--- config.mk ---
export PLATFORM = asap7
export DESIGN_NAME = sensor_condition_unit
export DESIGN_NICKNAME = d
export VERILOG_FILES = /design/src/rtl/sensor_condition_unit.sv
export SDC_FILE = /design/constraint.sdc
export NUM_CORES = 1
export LEC_CHECK = 0
export ABC_CLOCK_PERIOD_IN_PS = 700
export BUFFER_PORTS_ARGS = -buffer_cell BUFx2_ASAP7_75t_R
export CAP_MARGIN = 30
export CELL_PAD_IN_SITES_DETAIL_PLACEMENT = 0
export CELL_PAD_IN_SITES_GLOBAL_PLACEMENT = 2
export CORE_MARGIN = 1
export CORE_UTILIZATION = 43
export CORNER = WC
export CTS_CLUSTER_SIZE = 25
export DETAILED_ROUTE_END_ITERATION = 16
export HOLD_SLACK_MARGIN = 2.0
export PLACE_DENSITY = 0.95
export REMOVE_ABC_BUFFERS = 1
export SKIP_CTS_REPAIR_TIMING = 1
export SLEW_MARGIN = 20
export SYNTH_ARGS = -nofsm -noshare
export SYNTH_HDL_FRONTEND = slang
export SYNTH_SLANG_ARGS = --single-unit
--- constraint.sdc ---
# times in ps, capacitances in fF
create_clock -name clock -period 700 [get_ports clock]
set_clock_uncertainty 15 [all_clocks]
set_input_delay 105 -clock clock [delete_from_list [all_inputs] [get_ports clock]]
set_output_delay 105 -clock clock [all_outputs]
set_load 1 [all_outputs]
--- src/rtl/sensor_condition_unit.sv ---
`default_nettype none
// +--------------------------------------------------------------------------+
// | sensor_condition_unit: debounced tank switches plus moisture hysteresis   |
// | drive registered watering / filling requests.   Revision 1.0             |
// +--------------------------------------------------------------------------+
module sensor_condition_unit #(
  parameter int         DEBOUNCE_CYCLES = 4,
  parameter logic [7:0] DRY_THRESHOLD   = 8'd80,
  parameter logic [7:0] WET_THRESHOLD   = 8'd120,
  parameter int         STALE_CYCLES    = 1024
) (
  input  logic       clock,
  input  logic       reset,
  input  logic       tank_low,
  input  logic       tank_high,
  input  logic [7:0] moisture,
  input  logic       moisture_valid,
  output logic       watering_condition,
  output logic       filling_condition,
  output logic       sensor_fault,
  output logic       moisture_stale
);

  localparam int                 STALE_W    = $clog2(STALE_CYCLES + 1);
  localparam logic [STALE_W-1:0] STALE_MAX  = STALE_W'(STALE_CYCLES);
  localparam logic [STALE_W-1:0] STALE_LAST = STALE_W'(STALE_CYCLES - 1);
  localparam logic [7:0]         DB_LAST    = 8'(DEBOUNCE_CYCLES - 1);

  // Bit 0 = tank_low, bit 1 = tank_high.
  logic [1:0] sw_raw;
  logic [1:0] deb_d;
  logic [1:0] deb_q;

  assign sw_raw = {tank_high, tank_low};

  generate
    for (genvar i = 0; i < 2; i++) begin : g_switch
      logic [1:0] sync_d, sync_q;
      logic [7:0] cnt_d, cnt_q;
      logic       sw_deb_d, sw_deb_q;

      always_comb begin
        sync_d   = {sync_q[0], sw_raw[i]};
        sw_deb_d = sw_deb_q;
        cnt_d    = '0;
        // The flip edge also leaves the counter at zero.
        if (sync_q[1] != sw_deb_q) begin
          if (cnt_q == DB_LAST) begin
            sw_deb_d = ~sw_deb_q;
          end else begin
            cnt_d = cnt_q + 8'd1;
          end
        end
      end

      always_ff @(posedge clock) begin
        if (reset) begin
          sync_q   <= '0;
          cnt_q    <= '0;
          sw_deb_q <= 1'b0;
        end else begin
          sync_q   <= sync_d;
          cnt_q    <= cnt_d;
          sw_deb_q <= sw_deb_d;
        end
      end

      assign deb_d[i] = sw_deb_d;
      assign deb_q[i] = sw_deb_q;
    end
  endgenerate

  logic               need_fill_d, need_fill_q;
  logic               soil_dry_d, soil_dry_q;
  logic [STALE_W-1:0] stale_cnt_d, stale_cnt_q;
  logic               stale_d, stale_q;
  logic               watering_d, watering_q;
  logic               filling_d, filling_q;
  logic               fault_d, fault_q;
  logic               mstale_d, mstale_q;
  logic               fault;

  always_comb begin
    // need_fill tracks the debounced values of this edge so the request
    // lands one edge after the debounced flip.
    need_fill_d = need_fill_q;
    if (deb_d[0] && !deb_d[1]) begin
      need_fill_d = 1'b1;
    end else if (!deb_d[0] && deb_d[1]) begin
      need_fill_d = 1'b0;
    end

    soil_dry_d  = soil_dry_q;
    stale_cnt_d = stale_cnt_q;
    stale_d     = stale_q;
    if (moisture_valid) begin
      stale_cnt_d = '0;
      stale_d     = 1'b0;
      if (moisture < DRY_THRESHOLD) begin
        soil_dry_d = 1'b1;
      end else if (moisture > WET_THRESHOLD) begin
        soil_dry_d = 1'b0;
      end
    end else if (stale_cnt_q != STALE_MAX) begin
      stale_cnt_d = stale_cnt_q + STALE_W'(1);
      if (stale_cnt_q == STALE_LAST) begin
        stale_d    = 1'b1;
        soil_dry_d = 1'b0;
      end
    end

    fault      = deb_q[0] & deb_q[1];
    fault_d    = fault;
    mstale_d   = stale_q;
    filling_d  = need_fill_q & ~fault;
    watering_d = soil_dry_q & ~stale_q & ~deb_q[0] & ~need_fill_q & ~fault;
  end

  always_ff @(posedge clock) begin
    if (reset) begin
      need_fill_q <= 1'b0;
      soil_dry_q  <= 1'b0;
      stale_cnt_q <= '0;
      stale_q     <= 1'b0;
      watering_q  <= 1'b0;
      filling_q   <= 1'b0;
      fault_q     <= 1'b0;
      mstale_q    <= 1'b0;
    end else begin
      need_fill_q <= need_fill_d;
      soil_dry_q  <= soil_dry_d;
      stale_cnt_q <= stale_cnt_d;
      stale_q     <= stale_d;
      watering_q  <= watering_d;
      filling_q   <= filling_d;
      fault_q     <= fault_d;
      mstale_q    <= mstale_d;
    end
  end

  assign watering_condition = watering_q;
  assign filling_condition  = filling_q;
  assign sensor_fault       = fault_q;
  assign moisture_stale     = mstale_q;

endmodule
`default_nettype wire

# Word level (Yosys, flattened, before mapping)
# Index checks and enable logic that the tools add are counted.
[totals] elab_cells=62 out_inout_bits=4 register_bits=40
[classes] n_eq_ne=7 addsub=3 n_bitwise=13 magnitude_cmp=2 reduce_logical=12 muxes=11
[ops] op="$add A8 B1 Y8 const B" n=2
[ops] op="$eq A8 B2 Y1 const B" n=2
[ops] op="$add A11 B1 Y11 const B" n=1
[ops] op="$eq A11 B10 Y1 const B" n=1
[ops] op="$mux W1" n=11
[ops] op="$ne A11 B11 Y1 const B" n=1
[ops] op="$gt A8 B7 Y1 const B" n=1
[ops] op="$lt A8 B7 Y1 const B" n=1
[ops] op="$not A1 Y1" n=7
[ops] op="$and A1 B1 Y1" n=6
[ops] op="$reduce_bool A2 Y1" n=3
[ops] op="$reduce_or A3 Y1" n=2
[ops] op="$ne A3 B1 Y1 const B" n=1
[ops] op="$reduce_and A3 Y1" n=1
[ops] op="$logic_and A1 B1 Y1" n=2
[ops] op="$logic_not A1 Y1" n=2
[ops] op="$ne A1 B1 Y1" n=2
[ops] op="$reduce_and A2 Y1" n=1
[ops] op="$reduce_or A2 Y1" n=1

# Longest topological paths before layout
[logic_depth] ltp_word=7 ltp_mapped=5 ltp_nobuf=4

# Least setup slack after synthesis
# Ideal clock, no wire load.
[synth_timing] kind="register to register" startpoint="register stale_cnt_q[0]" endpoint="register stale_cnt_q[9]" t_arrival_ps=391.1 path_slack_ps=266.1 n_path_buf=1 path_stages_with_launch=6 setup_ps=27.8 t_required_ps=657.2 cell_sequence="DFFHQNx1 -> OR5x1 -> BUFx3 -> OR5x1 -> XOR2x2 -> AND2x4"
[synth_via] elab_chain_cells=1 word_cells_on_any_way=2
[synth_rtl] item="from (decl)" line="75" text="logic [STALE_W-1:0] stale_cnt_d, stale_cnt_q;"
[synth_rtl] item="from (signal assigned)" line="132" text="stale_cnt_q <= stale_cnt_d;"
[synth_rtl] item="$add A11 B1 Y11 / $ne A11 B11 Y1 (equally long branches)" line="105, 104"
# Parallel ways exist; a longest one is shown, timed or not.
# A chain may end at the register's enable or synchronous reset.

# Worst setup path in the final report
[layout_timing] startpoint="register stale_cnt_q[3]" endpoint="register stale_cnt_q[9]"
# The elaborated chain is that of the path after synthesis.

==> summary.md <==
| Metric | Value |
|---|---|
| Status | complete, no violations |
| Final TNS setup | 0 ps |
| Largest net degree at the start of global routing | 15 |
| Final GP Congestion | 0.532 |
| Pwr dens | 2930 nW/um^2 |
| Post-synthesis compound-gate area fraction | 0.0832 |
| Dpl hpwl | 273 um |
| Synth top area cells | DFFHQNx1 (46%), AND3x1 (6.9%), NAND2x1 (6.9%), OR3x1 (4.5%), AND2x2 (4.1%) |
| Routed WL | 366 um |
| Max capacitance violation total | 0 |
| RSZ-0062 raised after global routing | no |
| Row cnt | 28 |
| Die Span X | 9.69 um |
| Worst Hold Class | input port to flop |
| CP max FO | 7 |
| Clock Sinks | 40 |
| Xor/xnor share of the synthesized area | 0.0505 |
| Syn-to-layout area delta | 12.9% |
| Ratio of cells with drive above 1 in the final layout | 0.286 |
| Synth top area share | 0.459 |
| Critical R2R Launch | stale_cnt_q[3]$_SDFFE_PP0P_ |
| Drt pass-1 iters | 2 |
| Via-to-Cell Ratio | 6.06 |
| Drt wl/cell | 1.40 um |
| DR DRC count | 0 |
| Flop2flop setup slack | 246 ps |
| Total gr overflow | 0 |
| Initial core utilization | 0.441 |
| Setup crit start kind | flop |
| Utilization after layout | 0.498 |
| Fillcell total | 297 |
| Max-slew headroom at the worst pin | 0.672 |
| Cts bufs inserted | 5 |
| CP startpoint | stale_cnt_q[3]$_SDFFE_PP0P_ |
| Die Ht | 9.69 um |
| Tmin final | 454 ps |
| Worst Path Arrival | 496 ps |
| Fmax | 2200 MHz |
| Ports | 17 |
| H-tree lvl count | 2 |
| First-pass GRT wire length | 643 um |
| Clock latency on the worst-skew pair | 78 ps |
| Final setup viols | 0 |
| Worst setup EP type | flop |
| Finished Cell Area | 28.7 sq um |
| CTS clk-pin slew, worst paths | 54 ps |
| Crit Path Class | flop to flop |
| Ys Warns | 1 |
| Worst vdd ir | 0.649 mV |
| Final ANT Viol Nets | 0 |
| Final Max Slew Viols | 0 |
| Clock root buffer | BUFx2 |
| Worst EP required | 742 ps |
| GRT Total Usage | 0.0550 |
| PortBufs | 16 |
| Synth unique cells | 28 |
| Post-Layout Cell Count | 262 |
| Final hold violations | 0 |
| CTS Buffer Depth | 2 |
| Syn Std Cell Area | 25.4 sq um |
| Adder-Cell Fraction of Synth Area | 0 |
| Core footprint | 57.6 sq um |
| Placed Area | 28.0 sq um |
| Inst Count DP | 254 |
| Combinational family with the most area after synthesis | simple AND/OR/NAND/NOR gates |
| Synth area leader | DFFHQNx1 |
| Post-layout nets | 218 |
| Tcrit/Tclk final | 0.649 |
| Worst Max-Slew Pin Slew | 105 ps |
| Hold_sp | tank_high |
| CTS tree | built |
| Vias in the first global route | 1458 |
| Vias | 1589 |
| #FFs+latches synth | 40 |
| N_diodes | 0 |
| LEAKAGE | 354 nW |
| Register area share after synthesis | 0.459 |
| Number of DRC markers in iteration 0 | 18 |
| Simple-gate share of the synthesized area | 0.371 |
| Mean Syn Cell Area | 0.138 sq um |
| DIE AREA | 93.8 sq um |
| Syn Inst Count | 184 |
-- worst paths after layout --
kind	end	cells past startpoint
hold reg to reg	g_switch[0].sync_q[1]$_SDFF_PP0_	1
setup reg to reg	stale_cnt_q[9]$_SDFFE_PP0P_	4
setup / recovery	stale_cnt_q[9]$_SDFFE_PP0P_	4
hold / removal	g_switch[1].sync_q[0]$_SDFF_PP0_	2
-- report_power, final --
| group | internal, W | switching, W |
|---|---|---|
| clock | 0.00000988 | 0.0000160 |
| sequential | 0.0000534 | 0.000000573 |
| combinational | 0.00000209 | 0.00000174 |
| total | 0.0000654 | 0.0000184 |
-- cell usage after synthesis --
master,count
AND2x2,12
AND2x4,1
AND3x1,20
AND3x2,1
AND4x1,6
AND5x1,2
AO21x1,1
AO221x1,1
AO22x1,1
AO31x2,2
AOI211x1,1
AOI221x1,1
BUFx2,1
BUFx3,1
DFFHQNx1,40
INVx1,17
NAND2x1,20
NOR2x1,10
NOR3x1,1
OA21x2,4
OAI21x1,3
OAI22x1,1
OR2x2,7
OR3x1,13
OR4x1,3
OR5x1,6
XNOR2x2,4
XOR2x2,4
-- cells in the final DEF (no fill, tap or decap), types with 3 or more instances in the layout --
master	netlist	layout
NAND2x1	20	20
BUFx2	1	23
XOR2x2	4	4
OR5x1	6	6
OR4x1	3	3
OAI21x1	3	3
OA21x2	4	4
OR3x1	13	13
AND3x1	20	20
AND2x2	12	12
NOR2x1	10	10
XNOR2x2	4	4
INVx1	17	17
AND4x1	6	6
DFFHQNx1	40	40
OR2x2	7	7
-- metal layers --
layer / vias up / global-route usage / wire length (um)
M1: 675 / - / -
M3: 49 / 0.0962 / 164
M2: 854 / 0.130 / 170
M7: - / 0 / 0
M4: 11 / 0.0297 / 25
M6: 0 / 0 / 0
M5: 0 / 0.0141 / 6
-- final cells by class --
| type | instances | area [sq um] | area share |
|---|---|---|---|
| sequential | 40 | 11.7 | 0.407 |
| tap | 56 | 1.63 | 0.0570 |
| clock buffer | 8 | 0.627 | 0.0219 |
| timing repair buffer | 16 | 1.17 | 0.0407 |
| multi-input combinational | 125 | 12.8 | 0.448 |
| inverter | 17 | 0.744 | 0.0259 |
-- critical path: stages, from the launching register on --
cell	delay, ps
DFFHQNx1	106
OR5x1	111
OR5x1	109
XOR2x2	65
AND2x4	27
-- kinds of logic (layout without fill, tap and decap cells) --
family / Yosys count / in the layout
AOI/OAI and AO/OA: 15 / 15
and+or+nand+nor: 102 / 102
DFF: 40 / 40
buffers and inverters: 19 / 41
xor gates and xnor gates: 8 / 8
-- flip-flops by register name, indices dropped and copies added, names as in the netlist, 2 cells and up --
name               cells
g_switch.sw_deb_q      2
g_switch.cnt_q        16
g_switch.sync_q        4
stale_cnt_q           11
-- metrics by stage --
stage          worst slack (ps)  hold WS (ps)  total power, W
6_report                    246          32.6       0.0000841
3_3_place_gp                256          57.3       0.0000605
2_1_floorplan               269          55.2       0.0000588
3_5_place_dp                253          57.5       0.0000605
4_1_cts                     246          30.8       0.0000846
5_1_grt                     237          26.2       0.0000865
(Power assumes the default switching activity.)
